--- config.mk ---
export PLATFORM = ihp-sg13g2
export DESIGN_NAME = alu_cmd_driver_flat
export DESIGN_NICKNAME = d
export VERILOG_FILES = /design/src/rtl/alu_cmd_driver_if.sv /design/src/rtl/alu_cmd_driver.sv /design/src/flat_wrapper.sv
export SDC_FILE = /design/constraint.sdc
export NUM_CORES = 1
export LEC_CHECK = 0
export BUFFER_PORTS_ARGS = -buffer_cell sg13g2_buf_2
export CORE_UTILIZATION = 50
export CTS_CLUSTER_DIAMETER = 100
export DETAILED_ROUTE_END_ITERATION = 10
export PLACE_DENSITY = 0.75
export SLEW_MARGIN = 5
export SYNTH_ARGS = -nofsm -noshare
export SYNTH_HDL_FRONTEND = slang
export SYNTH_SLANG_ARGS = --single-unit
export TNS_END_PERCENT = 1
--- constraint.sdc ---
create_clock -name i_clk -period 1.5 [get_ports i_clk]
set_input_delay 0.3 -clock i_clk [delete_from_list [all_inputs] [get_ports i_clk]]
set_output_delay 0.3 -clock i_clk [all_outputs]
set_load 0.05 [all_outputs]
--- src/rtl/alu_cmd_driver_if.sv ---
// Command and response channels between a command source and alu_cmd_driver.
// master = command source / response sink; slave = the driver.
interface alu_cmd_driver_if #(
  parameter int unsigned ID_W = 4
);
  logic            cmd_valid;
  logic            cmd_ready;
  logic [7:0]      cmd_a;
  logic [7:0]      cmd_b;
  logic            cmd_op;
  logic [ID_W-1:0] cmd_id;

  logic            rsp_valid;
  logic            rsp_ready;
  logic [15:0]     rsp_data;
  logic [ID_W-1:0] rsp_id;
  logic            rsp_err;

  modport master (
    output cmd_valid, cmd_a, cmd_b, cmd_op, cmd_id, rsp_ready,
    input  cmd_ready, rsp_valid, rsp_data, rsp_id, rsp_err
  );

  modport slave (
    input  cmd_valid, cmd_a, cmd_b, cmd_op, cmd_id, rsp_ready,
    output cmd_ready, rsp_valid, rsp_data, rsp_id, rsp_err
  );
endinterface

--- src/rtl/alu_cmd_driver.sv ---
// Buffers ALU operand commands, drives the add/multiply ALU and returns tagged results.
// Optional result self-check (expected value, o_rsp_err, o_err_cnt) under `ALU_CMD_DRIVER_CHECK_EN.
module alu_cmd_driver #(
  parameter int unsigned DEPTH   = 4,
  parameter int unsigned ID_W    = 4,
  parameter int unsigned ALU_LAT = 1
) (
  input  logic        i_clk,
  input  logic        i_reset,
  alu_cmd_driver_if.slave bus,
  output logic        o_alu_rst,
  output logic [7:0]  o_alu_a,
  output logic [7:0]  o_alu_b,
  output logic        o_alu_sel,
  input  logic [15:0] i_alu_result,
  output logic        o_busy,
  output logic [15:0] o_issued_cnt
`ifdef ALU_CMD_DRIVER_CHECK_EN
  ,
  output logic [15:0] o_err_cnt
`endif
);

  localparam int unsigned AW  = $clog2(DEPTH);
  localparam int unsigned WCW = (ALU_LAT > 1) ? $clog2(ALU_LAT) : 1;
  localparam logic [AW:0] CNT_FULL = DEPTH[AW:0];

  typedef struct packed {
    logic [7:0]      a;
    logic [7:0]      b;
    logic            op;
    logic [ID_W-1:0] id;
  } cmd_t;

  typedef enum logic [1:0] {IDLE, LAUNCH, WAIT, RESP} state_t;

  state_t          state_q, state_d;
  cmd_t            mem [DEPTH];
  cmd_t            head, entry_in;
  logic [AW-1:0]   wr_ptr, rd_ptr;
  logic [AW:0]     count;
  logic            full, empty, push, pop, capture;
  logic [WCW-1:0]  wait_cnt;
  logic [ID_W-1:0] pend_id;
  logic [15:0]     rsp_data_q;
  logic [ID_W-1:0] rsp_id_q;

  // Ready is forced low while reset is asserted, not just after the reset edge.
  assign full          = (count == CNT_FULL);
  assign empty         = (count == '0);
  assign bus.cmd_ready = i_reset && !full;
  assign push          = bus.cmd_valid && bus.cmd_ready;
  assign head          = mem[rd_ptr];
  assign entry_in      = '{a: bus.cmd_a, b: bus.cmd_b, op: bus.cmd_op, id: bus.cmd_id};
  assign capture       = (state_q == WAIT) && (wait_cnt == '0);

  always_ff @(posedge i_clk) begin
    if (push) begin
      mem[wr_ptr] <= entry_in;
    end
  end

  always_ff @(posedge i_clk) begin
    if (!i_reset) begin
      wr_ptr <= '0;
      rd_ptr <= '0;
      count  <= '0;
    end else begin
      if (push) wr_ptr <= wr_ptr + 1'b1;
      if (pop)  rd_ptr <= rd_ptr + 1'b1;
      case ({push, pop})
        2'b10:   count <= count + 1'b1;
        2'b01:   count <= count - 1'b1;
        default: count <= count;
      endcase
    end
  end

  always_ff @(posedge i_clk) begin
    if (!i_reset) state_q <= IDLE;
    else          state_q <= state_d;
  end

  always_comb begin
    state_d = state_q;
    pop     = 1'b0;
    case (state_q)
      IDLE: begin
        if (!empty) begin
          pop     = 1'b1;
          state_d = LAUNCH;
        end
      end
      LAUNCH:  state_d = WAIT;
      WAIT:    if (wait_cnt == '0) state_d = RESP;
      RESP:    if (bus.rsp_ready) state_d = IDLE;
      default: state_d = IDLE;
    endcase
  end

  // Operands stay on the ALU bus from one pop to the next.
  always_ff @(posedge i_clk) begin
    if (!i_reset) begin
      o_alu_a      <= '0;
      o_alu_b      <= '0;
      o_alu_sel    <= 1'b0;
      pend_id      <= '0;
      o_issued_cnt <= '0;
    end else if (pop) begin
      o_alu_a      <= head.a;
      o_alu_b      <= head.b;
      o_alu_sel    <= head.op;
      pend_id      <= head.id;
      o_issued_cnt <= o_issued_cnt + 1'b1;
    end
  end

  always_ff @(posedge i_clk) begin
    if (!i_reset) begin
      wait_cnt <= '0;
    end else if (state_q == LAUNCH) begin
      wait_cnt <= WCW'(ALU_LAT - 1);
    end else if ((state_q == WAIT) && (wait_cnt != '0)) begin
      wait_cnt <= wait_cnt - 1'b1;
    end
  end

  always_ff @(posedge i_clk) begin
    if (!i_reset) begin
      rsp_data_q <= '0;
      rsp_id_q   <= '0;
    end else if (capture) begin
      rsp_data_q <= i_alu_result;
      rsp_id_q   <= pend_id;
    end
  end

  always_ff @(posedge i_clk) begin
    o_alu_rst <= !i_reset;
  end

  assign bus.rsp_valid = (state_q == RESP);
  assign bus.rsp_data  = rsp_data_q;
  assign bus.rsp_id    = rsp_id_q;
  assign o_busy        = (state_q != IDLE) || !empty;

`ifdef ALU_CMD_DRIVER_CHECK_EN
  logic [15:0] exp_calc, exp_q;
  logic        rsp_err_q;

  assign exp_calc = head.op ? {7'b0, ({1'b0, head.a} + {1'b0, head.b})}
                            : (16'(head.a) * 16'(head.b));

  always_ff @(posedge i_clk) begin
    if (!i_reset) begin
      exp_q     <= '0;
      rsp_err_q <= 1'b0;
      o_err_cnt <= '0;
    end else begin
      if (pop) exp_q <= exp_calc;
      if (capture) begin
        rsp_err_q <= (i_alu_result != exp_q);
        if ((i_alu_result != exp_q) && (o_err_cnt != '1)) begin
          o_err_cnt <= o_err_cnt + 1'b1;
        end
      end
    end
  end

  assign bus.rsp_err = rsp_err_q;
`else
  assign bus.rsp_err = 1'b0;
`endif

endmodule

--- src/flat_wrapper.sv ---
// flat-port wrapper written by rule: the top's interface ports become plain ports
module alu_cmd_driver_flat 
#(
  parameter int unsigned DEPTH   = 4,
  parameter int unsigned ID_W    = 4,
  parameter int unsigned ALU_LAT = 1
)
  (i_clk, i_reset, o_alu_rst, o_alu_a, o_alu_b, o_alu_sel, i_alu_result, o_busy, o_issued_cnt, bus_cmd_valid, bus_cmd_a, bus_cmd_b, bus_cmd_op, bus_cmd_id, bus_rsp_ready, bus_cmd_ready, bus_rsp_valid, bus_rsp_data, bus_rsp_id, bus_rsp_err);
  alu_cmd_driver_if #(.ID_W(ID_W)) bus_i ();
  input  logic i_clk;
  input  logic i_reset;
  output logic o_alu_rst;
  output logic [7:0] o_alu_a;
  output logic [7:0] o_alu_b;
  output logic o_alu_sel;
  input  logic [15:0] i_alu_result;
  output logic o_busy;
  output logic [15:0] o_issued_cnt;
  input wire logic [$bits(bus_i.cmd_valid)-1:0] bus_cmd_valid;
  input wire logic [$bits(bus_i.cmd_a)-1:0] bus_cmd_a;
  input wire logic [$bits(bus_i.cmd_b)-1:0] bus_cmd_b;
  input wire logic [$bits(bus_i.cmd_op)-1:0] bus_cmd_op;
  input wire logic [$bits(bus_i.cmd_id)-1:0] bus_cmd_id;
  input wire logic [$bits(bus_i.rsp_ready)-1:0] bus_rsp_ready;
  output wire logic [$bits(bus_i.cmd_ready)-1:0] bus_cmd_ready;
  output wire logic [$bits(bus_i.rsp_valid)-1:0] bus_rsp_valid;
  output wire logic [$bits(bus_i.rsp_data)-1:0] bus_rsp_data;
  output wire logic [$bits(bus_i.rsp_id)-1:0] bus_rsp_id;
  output wire logic [$bits(bus_i.rsp_err)-1:0] bus_rsp_err;
  assign bus_i.cmd_valid = bus_cmd_valid;
  assign bus_i.cmd_a = bus_cmd_a;
  assign bus_i.cmd_b = bus_cmd_b;
  assign bus_i.cmd_op = bus_cmd_op;
  assign bus_i.cmd_id = bus_cmd_id;
  assign bus_i.rsp_ready = bus_rsp_ready;
  assign bus_cmd_ready = bus_i.cmd_ready;
  assign bus_rsp_valid = bus_i.rsp_valid;
  assign bus_rsp_data = bus_i.rsp_data;
  assign bus_rsp_id = bus_i.rsp_id;
  assign bus_rsp_err = bus_i.rsp_err;
  alu_cmd_driver #(.DEPTH(DEPTH), .ID_W(ID_W), .ALU_LAT(ALU_LAT)) u_core (.i_clk(i_clk), .i_reset(i_reset), .bus(bus_i), .o_alu_rst(o_alu_rst), .o_alu_a(o_alu_a), .o_alu_b(o_alu_b), .o_alu_sel(o_alu_sel), .i_alu_result(i_alu_result), .o_busy(o_busy), .o_issued_cnt(o_issued_cnt));
endmodule
==> results.md, run 1 <==
* Netlist cell types at 34
* Yosys top cell area share at 0.5874
* Hold Vio Cnt, Final at 0
* Diode count at 0
* Max_cap viols at 0
* Max-slew headroom at 0.8776
* Synth-to-Final Area Change at 26.88%
* Critical-path top delay cell: dfrbpq_1
* DR vias at 4715
* Clk Latency, worst-skew pair at 370 ps
* Seq/Total Area, Yosys at 0.5874
* Vias in the first global route at 5092
* RSZ-0062 raised after global routing: no
* Die Height at about 190 um
* Power Internal at about 10 mW
* IO Pins at 99
* Switching power at between 2 and 3 mW
* Crit end category: output pin
* PwrDens at 809.2 nW/um^2
* Req. time, crit path at 1200 ps
* Port Buffers at 97
* Row count at 41
* Nets@finish at 898
* H-tree levels at 5
* RD Place Congestion at 0.4852
* Horiz. Die Dim at 194.2 um
* Fin. max-slew vios at 0
* Outcome: complete, but fails checks
* Worst vdd ir at 8.761 mV
* Final period util at 0.9069
* Die footprint at 37730 sq um
* Tap Cells at 0
* Most frequent cells after synthesis: dfrbpq_1, mux2_1, nand2_1
* Routed vias/inst at 5.463
* Count leader, synth: dfrbpq_1
* Cts bufs inserted at 49
* DRT iter0 DRCs at around 320
* Min Tclk post-route at 1360 ps
* Total power at 13.02 mW
* Largest net degree at the start of global routing at 17
* First-pass GRT wire length at 34.87 mm
* CP Class: reg2out
* Synth Instances at 553
* Drt total wl at 22.35 mm
* Initial antenna violation count at 0
* Crit-path max cell delay at 210 ps
* Fraction of power consumed by combinational cells at 0.139
* Root Driver: buf_8
* Finish-stage setup viols at 0
* Static leakage at 654.9 nW
* Hpwl dp at 16.87 mm
* Clock share of power at 0.350
* Per-cell routed wire length at 25.90 um
* Top cell type by total area after synthesis: dfrbpq_1
* Setup Skew at roughly 4.2 ps
* Post-synth top flop: dfrbpq_1
* CP cell instances: buf_1 > nor3_2 > nand2_1 > buf_2
* Total Routing Usage GR at 0.08072
* Sw frac at 0.1975
* Worst Path Arrival at 1060 ps
* Share of cells above drive strength 1 at 0.1970
* Clock-pin transition on the worst setup and hold timing paths at around 30 ps
* Dominant cells by area after synthesis: dfrbpq_1, mux2_1, mux4_1, a21oi_1, nand2_1
* Pins over their fanout limit at 1
* Synthesized area at around 13000 sq um
* Fin Setup TNS at 0 ps
* Yosys warnings at 1
* GR Overflow Total at 0
* Failing checks: max-fanout violations
* Flop2flop setup slack at 190 ps
* Post-route antenna net violation count at 0
* Measured slew at the worst slew-check pin at 306.8 ps
* CORE AREA at around 25000 sq um
* Seq pwr share at 0.511
* CP startpoint kind: register
* DRC at 0
* Initial Util at 0.5148
* Synthesized flop and latch total at 152
* Worst Reg-to-Reg Cells at 7
* Worst-path fanout max at 5
* Worst min-delay path class: in2reg
* Clock Sink Count at around 150
* Fmax at ~0.74 GHz
* Max Buffers Root-to-Sink at 3
* Pre-Repair DR Iteration Count at 4
* Hold Path Cell Cnt at 2
* Syn Area/Cell at about 23 sq um
* CTS tree: built
==> layer usage <==
layer | up-vias | global-route usage | wire (um) | share of wire
Metal1 | 2555 | - | - | -
Metal2 | 2108 | 0.2084 | 12470 | 0.56
Metal3 | 52 | 0.1232 | 9587 | 0.43
Metal4 | 0 | 0 | 293 | 0.013
Metal5 | - | 0 | 0 | 0
==> through the flow <==
stage / instance area [sq um] / cells / utilization / setup WS [ps] / hold slack (ps)
finish: 16080 / 863 / 0.6532 / 139.7 / 72.62
global route: 16080 / 863 / 0.6532 / 17.08 / 40.84
CTS: 16080 / 863 / 0.6532 / 84.50 / 48.37
detailed placement: 14530 / 805 / 0.5900 / 122.3 / 287.1
global placement: 14530 / 805 / 0.5900 / 171.6 / 278.8
floorplan: 13770 / 704 / - / 124.1 / 267.7
==> repair_timing <==
item / CTS / global route
setup buffers: 1 / 0
hold buffers: 0 / 0
pin swaps: 1 / 0
setup endpoints to repair: 1 / 4
resized for setup: 0 / 1
gates cloned: 0 / 0
==> cell usage in the layout (no fill, tap or decap) <==
| cell type | n |
|---|---|
| nand4_1 | 4 |
| nor4_2 | 3 |
| buf_4 | 1 |
| buf_16 | 16 |
| nand2_1 | 54 |
| a21o_1 | 1 |
| a21oi_1 | 52 |
| nor2_1 | 16 |
| buf_2 | 108 |
| and4_1 | 3 |
| o21ai_1 | 30 |
| nor3_2 | 2 |
| xnor2_1 | 5 |
| nand3b_1 | 2 |
| inv_1 | 16 |
| tiehi | 152 |
| or2_1 | 1 |
| nor4_1 | 1 |
| buf_8 | 35 |
| xor2_1 | 3 |
| nand3_1 | 8 |
| dfrbpq_1 | 152 |
| nor2_2 | 3 |
| buf_1 | 36 |
| nor2b_1 | 1 |
| a21oi_2 | 2 |
| nand2b_1 | 21 |
| mux4_1 | 21 |
| and2_1 | 10 |
| nor3_1 | 3 |
| tielo | 1 |
| and3_1 | 1 |
| mux2_1 | 92 |
| or3_1 | 7 |
==> state kept, by name (all words and copies together) (netlist names) <==
register             count
u_core.bus.rsp_data     16
u_core.bus.rsp_id        4
u_core.count             3
u_core.mem              84
u_core.o_alu_a           8
u_core.o_alu_b           8
u_core.o_alu_rst         1
u_core.o_alu_sel         1
u_core.o_issued_cnt     16
u_core.pend_id           4
u_core.rd_ptr            2
u_core.state_q           2
u_core.wait_cnt          1
u_core.wr_ptr            2
==> final timing paths <==
path	to	startpoint
worst max-delay path	o_busy	u_core.count[0]
worst min-delay path	u_core.state_q[1]	bus_rsp_ready
worst max register to register	u_core.o_alu_sel	u_core.count[0]
worst min register to register	u_core.bus.rsp_id[3]	u_core.pend_id[3]
==> power by group through the flow <==
stage	sequential [mW]	clock (mW)	combinational [mW]
after floorplan	6.80	0	1.23
after global placement	6.66	0	1.76
after detailed placement	6.69	0	1.80
after CTS	6.65	4.59	1.82
after global routing	6.70	4.79	1.96
final	6.65	4.56	1.81
==> layout make-up <==
class | count | area (sq um)
clock buffers | 49 | 1504
clock inverters | 8 | 43.55
fillers | 1120 | 8539
inverters | 8 | 43.55
multi-input cells | 346 | 4634
flip-flops and latches | 152 | 7446
tie cells | 153 | 1110
repair buffers | 147 | 1303
==> worst max-delay path, delay by kind of cell (launching register included) <==
family / cells / cell delay, ps
flops: 1 / 210
simple gates: 2 / 190
buf+inv: 2 / 290
==> cells by family (layout without fill, tap and decap cells) <==
group,Yosys count,in the layout,synth area share
other,2,153,0.001145
AND/OR/NAND/NOR,140,140,0.09961
AO/OA/AOI/OAI,85,85,0.06197
flip-flops,152,152,0.5874
XOR/XNOR,8,8,0.009160
multiplexers,113,113,0.1948
buffers and inverters,53,212,0.04594
(Power assumes the default switching activity.)
==> run 2, diff against run 1 <==
--- a/config.mk
+++ b/config.mk
@@ -5,11 +5,11 @@
 export SDC_FILE = /design/constraint.sdc
 export NUM_CORES = 1
 export LEC_CHECK = 0
-export BUFFER_PORTS_ARGS = -buffer_cell sg13g2_buf_2
 export CORE_UTILIZATION = 50
 export CTS_CLUSTER_DIAMETER = 100
 export DETAILED_ROUTE_END_ITERATION = 10
-export PLACE_DENSITY = 0.75
+export DONT_BUFFER_PORTS = 1
+export PLACE_DENSITY = 0.68
 export SLEW_MARGIN = 5
 export SYNTH_ARGS = -nofsm -noshare
 export SYNTH_HDL_FRONTEND = slang
==> run 2 against run 1 <==
Against the previous run:
- the flow still finishes with violations (max-fanout violations)
- wire length shrank 4.6%
- combinational power down 19%
- sequential cell count unchanged
- non-clock buffer count fell by 81
- first-iteration DRC count is 35% lower
- register-to-register slack got worse by 40 ps
- critical path depth unchanged
- clock power about the same
- core utilization shrank 2.8 points
- largest power group unchanged
- total power is 1.2% lower
==> results.md, run 2 (synthesized netlist as in run 1, its figures left out) <==
* Drt total wl at 21.32 mm (was 22.35 mm)
* Worst vdd ir at 24.08 mV (was 8.761 mV)
* DRT iter0 DRCs at 210 (was 322)
* Synth-to-Final Area Change at 21.47% (was 26.88%)
* CTS resizes at 0 (unchanged)
* Flop2flop setup slack at 150 ps (was 190 ps)
* Crit. Startpoint: u_core.count[0] (unchanged)
* Row count at 41 (unchanged)
* Post-route antenna net violation count at 0 (unchanged)
* Total Routing Usage GR at 0.07646 (was 0.08072)
* RR Startpoint: u_core.count[1] (was u_core.count[0])
* Initial Util at 0.5148 (unchanged)
* PwrDens at 835.3 nW/um^2 (was 809.2 nW/um^2)
* Failing checks: max-fanout violations (unchanged)
* Max Buffers Root-to-Sink at 3 (unchanged)
* Measured slew at the worst slew-check pin at 405.7 ps (was 306.8 ps)
* Pins over their fanout limit at 1 (unchanged)
* Final period util at 0.9252 (was 0.9069)
* FF/Latch Area at 7446 sq um (unchanged)
* Pre-Repair DR Iteration Count at 4 (unchanged)
* Diode count at 0 (unchanged)
* Fin. max-slew vios at 0 (unchanged)
* Min Tclk post-route at 1388 ps (was 1360 ps)
* Fin Setup TNS at 0 ps (unchanged)
* Critical path endpoint: o_busy (unchanged)
* Finish-stage setup viols at 0 (unchanged)
* CP Class: reg2out (unchanged)
* Hold slack at 19.89 ps (was 72.62 ps)
* Port Buffers at 0 (was 97)
* Register name with the most flops: u_core.mem (unchanged)
* Outcome: complete, but fails checks (unchanged)
* Hold Vio Cnt, Final at 0 (unchanged)
* Commonest cells after routing, fill and taps aside: dfrbpq_1, tiehi, mux2_1 (was dfrbpq_1, tiehi, buf_2)
* RSZ-0062 raised after global routing: no (unchanged)
* Horiz. Die Dim at 194.2 um (unchanged)
* Per-cell routed wire length at 27.26 um (was 25.90 um)
* GR Overflow Total at 0 (unchanged)
* Worst Path Arrival at 1090 ps (was 1060 ps)
* Fill cells at 1170 (was 1120)
* Post-layout util at 0.6254 (was 0.6532)
* Crit end category: output pin (unchanged)
* Tap Cells at 0 (unchanged)
* Die footprint at 37730 sq um (unchanged)
* DRC at 0 (unchanged)
* CP startpoint kind: register (unchanged)
* Req. time, crit path at 1200 ps (about the same)
* H-tree levels at 5 (unchanged)
* Share of cells above drive strength 1 at 0.09463 (was 0.1970)
* Max-slew headroom at 0.8382 (was 0.8776)
* Multi-input logic area at 4634 sq um (unchanged)
* Worst-path fanout max at 6 (was 5)
* Clock-pin transition on the worst setup and hold timing paths at 30 ps (about the same)
* Nets@finish at 817 (was 898)
* Clk Latency, worst-skew pair at 370 ps (about the same)
* Reg2reg end: u_core.o_issued_cnt[5] (was u_core.o_alu_sel)
* Die Height at 194.2 um (unchanged)
* Worst min-delay path class: in2reg (unchanged)
* Cts bufs inserted at 49 (unchanged)
* First-pass GRT wire length at 32.84 mm (was 34.87 mm)
* Setup Skew at 6.893 ps (was 4.169 ps)
* RD Place Congestion at 0.4727 (was 0.4852)
* CTS tree: built (unchanged)
* Max reg flops at 84 (unchanged)
* Vias in the first global route at 4702 (was 5092)
* Hpwl dp at 16.07 mm (was 16.87 mm)
* DR vias at 4403 (was 4715)
* Clock Sink Count at 152 (unchanged)
* Root Driver: buf_8 (unchanged)
* Initial antenna violation count at 0 (unchanged)
* CORE AREA at 24620 sq um (unchanged)
* Worst Reg-to-Reg Cells at 6 (was 7)
* Fmax at 0.7206 GHz (was 0.7351 GHz)
* Static leakage at 684.1 nW (was 654.9 nW)
* Largest net degree at the start of global routing at 17 (unchanged)
* Max_cap viols at 0 (unchanged)
* Routed vias/inst at 5.630 (was 5.463)
* IO Pins at 99 (unchanged)
==> run 2: final cells by class <==
class                   count  area share
flip-flops and latches    152      0.4836
multi-input cells         346      0.3009
clock buffers              49     0.09768
tie cells                 153     0.07211
repair buffers             66     0.04006
clock inverters             8    0.002828
inverters                   8    0.002828
==> run 2: routing by layer <==
layer	vias to the layer above	GRT usage	routed length (um)
Metal3	38	0.1261	9822
Metal4	0	0	222
Metal5	-	0	0
Metal2	1980	0.1855	11270
Metal1	2385	-	-
==> run 2: worst max-delay path: stages (launching register included) <==
cell and delay (ps):
dfrbpq_1 220, buf_1 140, nor3_2 100, nand2_1 60, buf_1 200
==> run 2: where the power goes <==
group / internal [mW] / switching, mW
Clock: 3.17 / 1.36
Combinational: 0.829 / 0.633
Sequential: 6.37 / 0.491
Total: 10.4 / 2.49
==> run 2: what timing repair did <==
action	CTS	global route
setup buffers	1	0
hold buffers	1	1
endpoints found under the hold margin	1	1
setup endpoints to repair	1	0
==> run 2: how the worst min path moves through the flow <==
stage	startpoint	end	slack, ps	cells after the start
floorplan	u_core.wait_cnt	u_core.wait_cnt	270	2
global placement	u_core.wait_cnt	u_core.wait_cnt	280	2
detailed placement	u_core.wait_cnt	u_core.wait_cnt	290	2
CTS	i_reset	u_core.state_q[0]	4	1
global route	i_reset	u_core.wait_cnt	0.4	2
finish	i_reset	u_core.wait_cnt	20	2
==> run 2: through the flow <==
stage	instance area, sq um	worst slack [ps]	instances	total power [mW]
floorplan	13770	124.1	704	8.029
global placement	13810	208.2	722	8.333
detailed placement	13810	170.6	722	8.377
CTS	15380	106.6	781	12.94
global route	15400	24.14	782	13.30
finish	15400	112.2	782	12.86
==> run 3, diff against run 2 <==
--- a/config.mk
+++ b/config.mk
@@ -10,6 +10,7 @@
 export DETAILED_ROUTE_END_ITERATION = 10
 export DONT_BUFFER_PORTS = 1
 export PLACE_DENSITY = 0.68
+export SETUP_SLACK_MARGIN = 0.3
 export SLEW_MARGIN = 5
 export SYNTH_ARGS = -nofsm -noshare
 export SYNTH_HDL_FRONTEND = slang
==> run 3 against run 2 <==
Against the previous run:
- the run still ends with max-fanout violations unresolved
- sequential share of layout area down 0.45 points
- sequential power about the same
- via count up 3.9%
- clock skew down 1.5 ps
- maximum frequency up 8.3%
- register-to-register slack better by 90 ps
- first-iteration DRC count down 0.48%
- count of clock-buffer cells in the layout unchanged
- core utilization up 0.63 points
- largest power group unchanged
- highest routed layer is now Metal5
==> results.md, run 3 (synthesized netlist as in run 1, its figures left out) <==
* Outcome: complete, but fails checks (unchanged)
* Failing checks: max-fanout violations (unchanged)
* Flop2flop setup slack at 240 ps (was 150 ps)
* Sw frac at 0.1951 (was 0.1933)
* Cell area after layout at 15550 sq um (was 15400 sq um)
* Post-layout util at 0.6317 (was 0.6254)
* CP Class: reg2out (unchanged)
* Vias in the first global route at 4752 (was 4702)
* H-tree levels at 5 (unchanged)
* Port Buffers at 0 (unchanged)
* Commonest cells after routing, fill and taps aside: tiehi, dfrbpq_1, mux2_1 (was dfrbpq_1, tiehi, mux2_1)
* Worst Path Arrival at 980 ps (was 1090 ps)
* Hpwl dp at 16.39 mm (was 16.07 mm)
* Clock-pin transition on the worst setup and hold timing paths at 30 ps (about the same)
* Initial antenna violation count at 0 (unchanged)
* Max-slew headroom at 0.8717 (was 0.8382)
* Clock Sink Count at 152 (unchanged)
* Row count at 41 (unchanged)
* Die footprint at 37730 sq um (unchanged)
* Drt total wl at 21.98 mm (was 21.32 mm)
* Hold Path Cell Cnt at 2 (unchanged)
* First-pass GRT wire length at 33.83 mm (was 32.84 mm)
* Fmax at 0.7801 GHz (was 0.7206 GHz)
* Post-route antenna net violation count at 0 (unchanged)
* Pre-Repair DR Iteration Count at 4 (unchanged)
* Worst Reg-to-Reg Cells at 4 (was 6)
* Worst vdd ir at 74.72 mV (was 24.08 mV)
* Metal2 wire length at 11.94 mm (was 11.27 mm)
* Seq pwr share at 0.530 (was 0.534)
* Worst min-delay path class: in2reg (unchanged)
* Req. time, crit path at 1200 ps (about the same)
* Horiz. Die Dim at 194.2 um (unchanged)
* Hold Vio Cnt, Final at 0 (unchanged)
* GR Overflow Total at 0 (unchanged)
* DR vias at 4576 (was 4403)
* Placed Area at 13820 sq um (was 13810 sq um)
* Setup Skew at 5.431 ps (was 6.893 ps)
* Fin Setup TNS at 0 ps (unchanged)
* Clk Latency, worst-skew pair at 370 ps (about the same)
* Min Tclk post-route at 1282 ps (was 1388 ps)
* RD Place Congestion at 0.4750 (was 0.4727)
* Fill cells at 1174 (was 1170)
* Power Internal at 10.41 mW (was 10.38 mW)
* Diode count at 0 (unchanged)
* Max Buffers Root-to-Sink at 3 (unchanged)
* Metal4 routed WL at 343 um (was 222 um)
* Register name with the most flops: u_core.mem (unchanged)
* Per-cell routed wire length at 27.68 um (was 27.26 um)
* Cts bufs inserted at 49 (unchanged)
* Share of cells above drive strength 1 at 0.1108 (was 0.09463)
* DRT iter0 DRCs at 209 (was 210)
* Nets@finish at 829 (was 817)
* Static leakage at 673.1 nW (was 684.1 nW)
* Switching power at 2.524 mW (was 2.487 mW)
* Die Height at 194.2 um (unchanged)
* Wire length on Metal3 at 9.677 mm (was 9.822 mm)
* PwrDens at 831.6 nW/um^2 (was 835.3 nW/um^2)
* Final period util at 0.8546 (was 0.9252)
* CTS tree: built (unchanged)
* Critical path endpoint: o_busy (unchanged)
* Root Driver: buf_8 (unchanged)
* Tap Cells at 0 (unchanged)
* Clock share of power at 0.352 (was 0.353)
* Routed vias/inst at 5.763 (was 5.630)
* Reg2reg end: u_core.o_issued_cnt[11] (was u_core.o_issued_cnt[5])
* Max_cap viols at 0 (unchanged)
* RR Startpoint: u_core.state_q[1] (was u_core.count[1])
* Crit. Startpoint: u_core.count[0] (unchanged)
* Total Routing Usage GR at 0.07939 (was 0.07646)
* Commonest non-fill, non-tap cell in the layout: tiehi
* CORE AREA at 24620 sq um (unchanged)
* CP startpoint kind: register (unchanged)
* Measured slew at the worst slew-check pin at 321.8 ps (was 405.7 ps)
* DRC at 0 (unchanged)
* Largest net degree at the start of global routing at 17 (unchanged)
* IO Pins at 99 (unchanged)
* Synth-to-Final Area Change at 22.70% (was 21.47%)
* RSZ-0062 raised after global routing: yes (was no)
* Finish-stage setup viols at 0 (unchanged)
* Max reg flops at 84 (unchanged)
* Fraction of power consumed by combinational cells at 0.118 (was 0.114)
* Crit end category: output pin (unchanged)
* Fin. max-slew vios at 0 (unchanged)
* Initial Util at 0.5148 (unchanged)
* Worst-path fanout max at 4 (was 6)
* Pins over their fanout limit at 1 (unchanged)
[run 3: worst min-delay path by stage]
stage	from	endpoint
2_1_floorplan	u_core.wait_cnt	u_core.wait_cnt
3_3_place_gp	u_core.wait_cnt	u_core.wait_cnt
3_5_place_dp	u_core.pend_id[3]	u_core.bus.rsp_id[3]
4_1_cts	i_reset	u_core.state_q[0]
5_1_grt	i_alu_result[6]	u_core.bus.rsp_data[6]
6_report	i_alu_result[13]	u_core.bus.rsp_data[13]
[run 3: critical path, stage by stage, from the launching register on]
cell and delay [ps]:
dfrbpq_2 200, buf_8 80, nor3_2 140, nand2_2 90
buf_8 100
[run 3: cell type report]
class                   count  area (sq um)  share of cell area
flip-flops and latches    152          7452              0.4791
multi-input cells         346          4643              0.2985
clock buffers              49          1504             0.09670
tie cells                 153          1110             0.07139
repair buffers             78         758.4             0.04876
clock inverters             8         43.55            0.002799
inverters                   8         43.55            0.002799
[run 3: metrics by stage]
stage | worst slack [ps] | power, mW | hold slack [ps] | cells
global route | 144.9 | 13.38 | 16.31 | 794
CTS | 177.9 | 13.00 | 0.06478 | 788
finish | 218.1 | 12.94 | 39.67 | 794
global placement | 166.2 | 8.328 | 279.3 | 724
floorplan | 289.7 | 8.030 | 267.7 | 704
detailed placement | 134.6 | 8.372 | 297.5 | 724
[run 3: power groups by stage]
stage | registers [mW] | clock network, mW | logic (mW)
2_1_floorplan | 6.80 | 0 | 1.23
3_3_place_gp | 6.90 | 0 | 1.43
3_5_place_dp | 6.92 | 0 | 1.46
4_1_cts | 6.88 | 4.61 | 1.51
5_1_grt | 6.92 | 4.80 | 1.66
6_report | 6.86 | 4.55 | 1.52
[run 3: what timing repair did]
| item | CTS | global route |
|---|---|---|
| gates cloned | 0 | 0 |
| hold endpoints to repair | 1 | 2 |
| hold buffers | 2 | 1 |
| setup endpoints to repair | 87 | 103 |
| setup buffers | 5 | 5 |
| pin swaps | 2 | 3 |
| resized for setup | 14 | 2 |
[run 3: routing by layer]
metal | vias to the layer above | GRT usage | part of all wire
Metal5 | - | 0 | 0.00073
Metal4 | 6 | 0 | 0.016
Metal3 | 83 | 0.1247 | 0.44
Metal2 | 2074 | 0.2005 | 0.54
Metal1 | 2413 | - | -
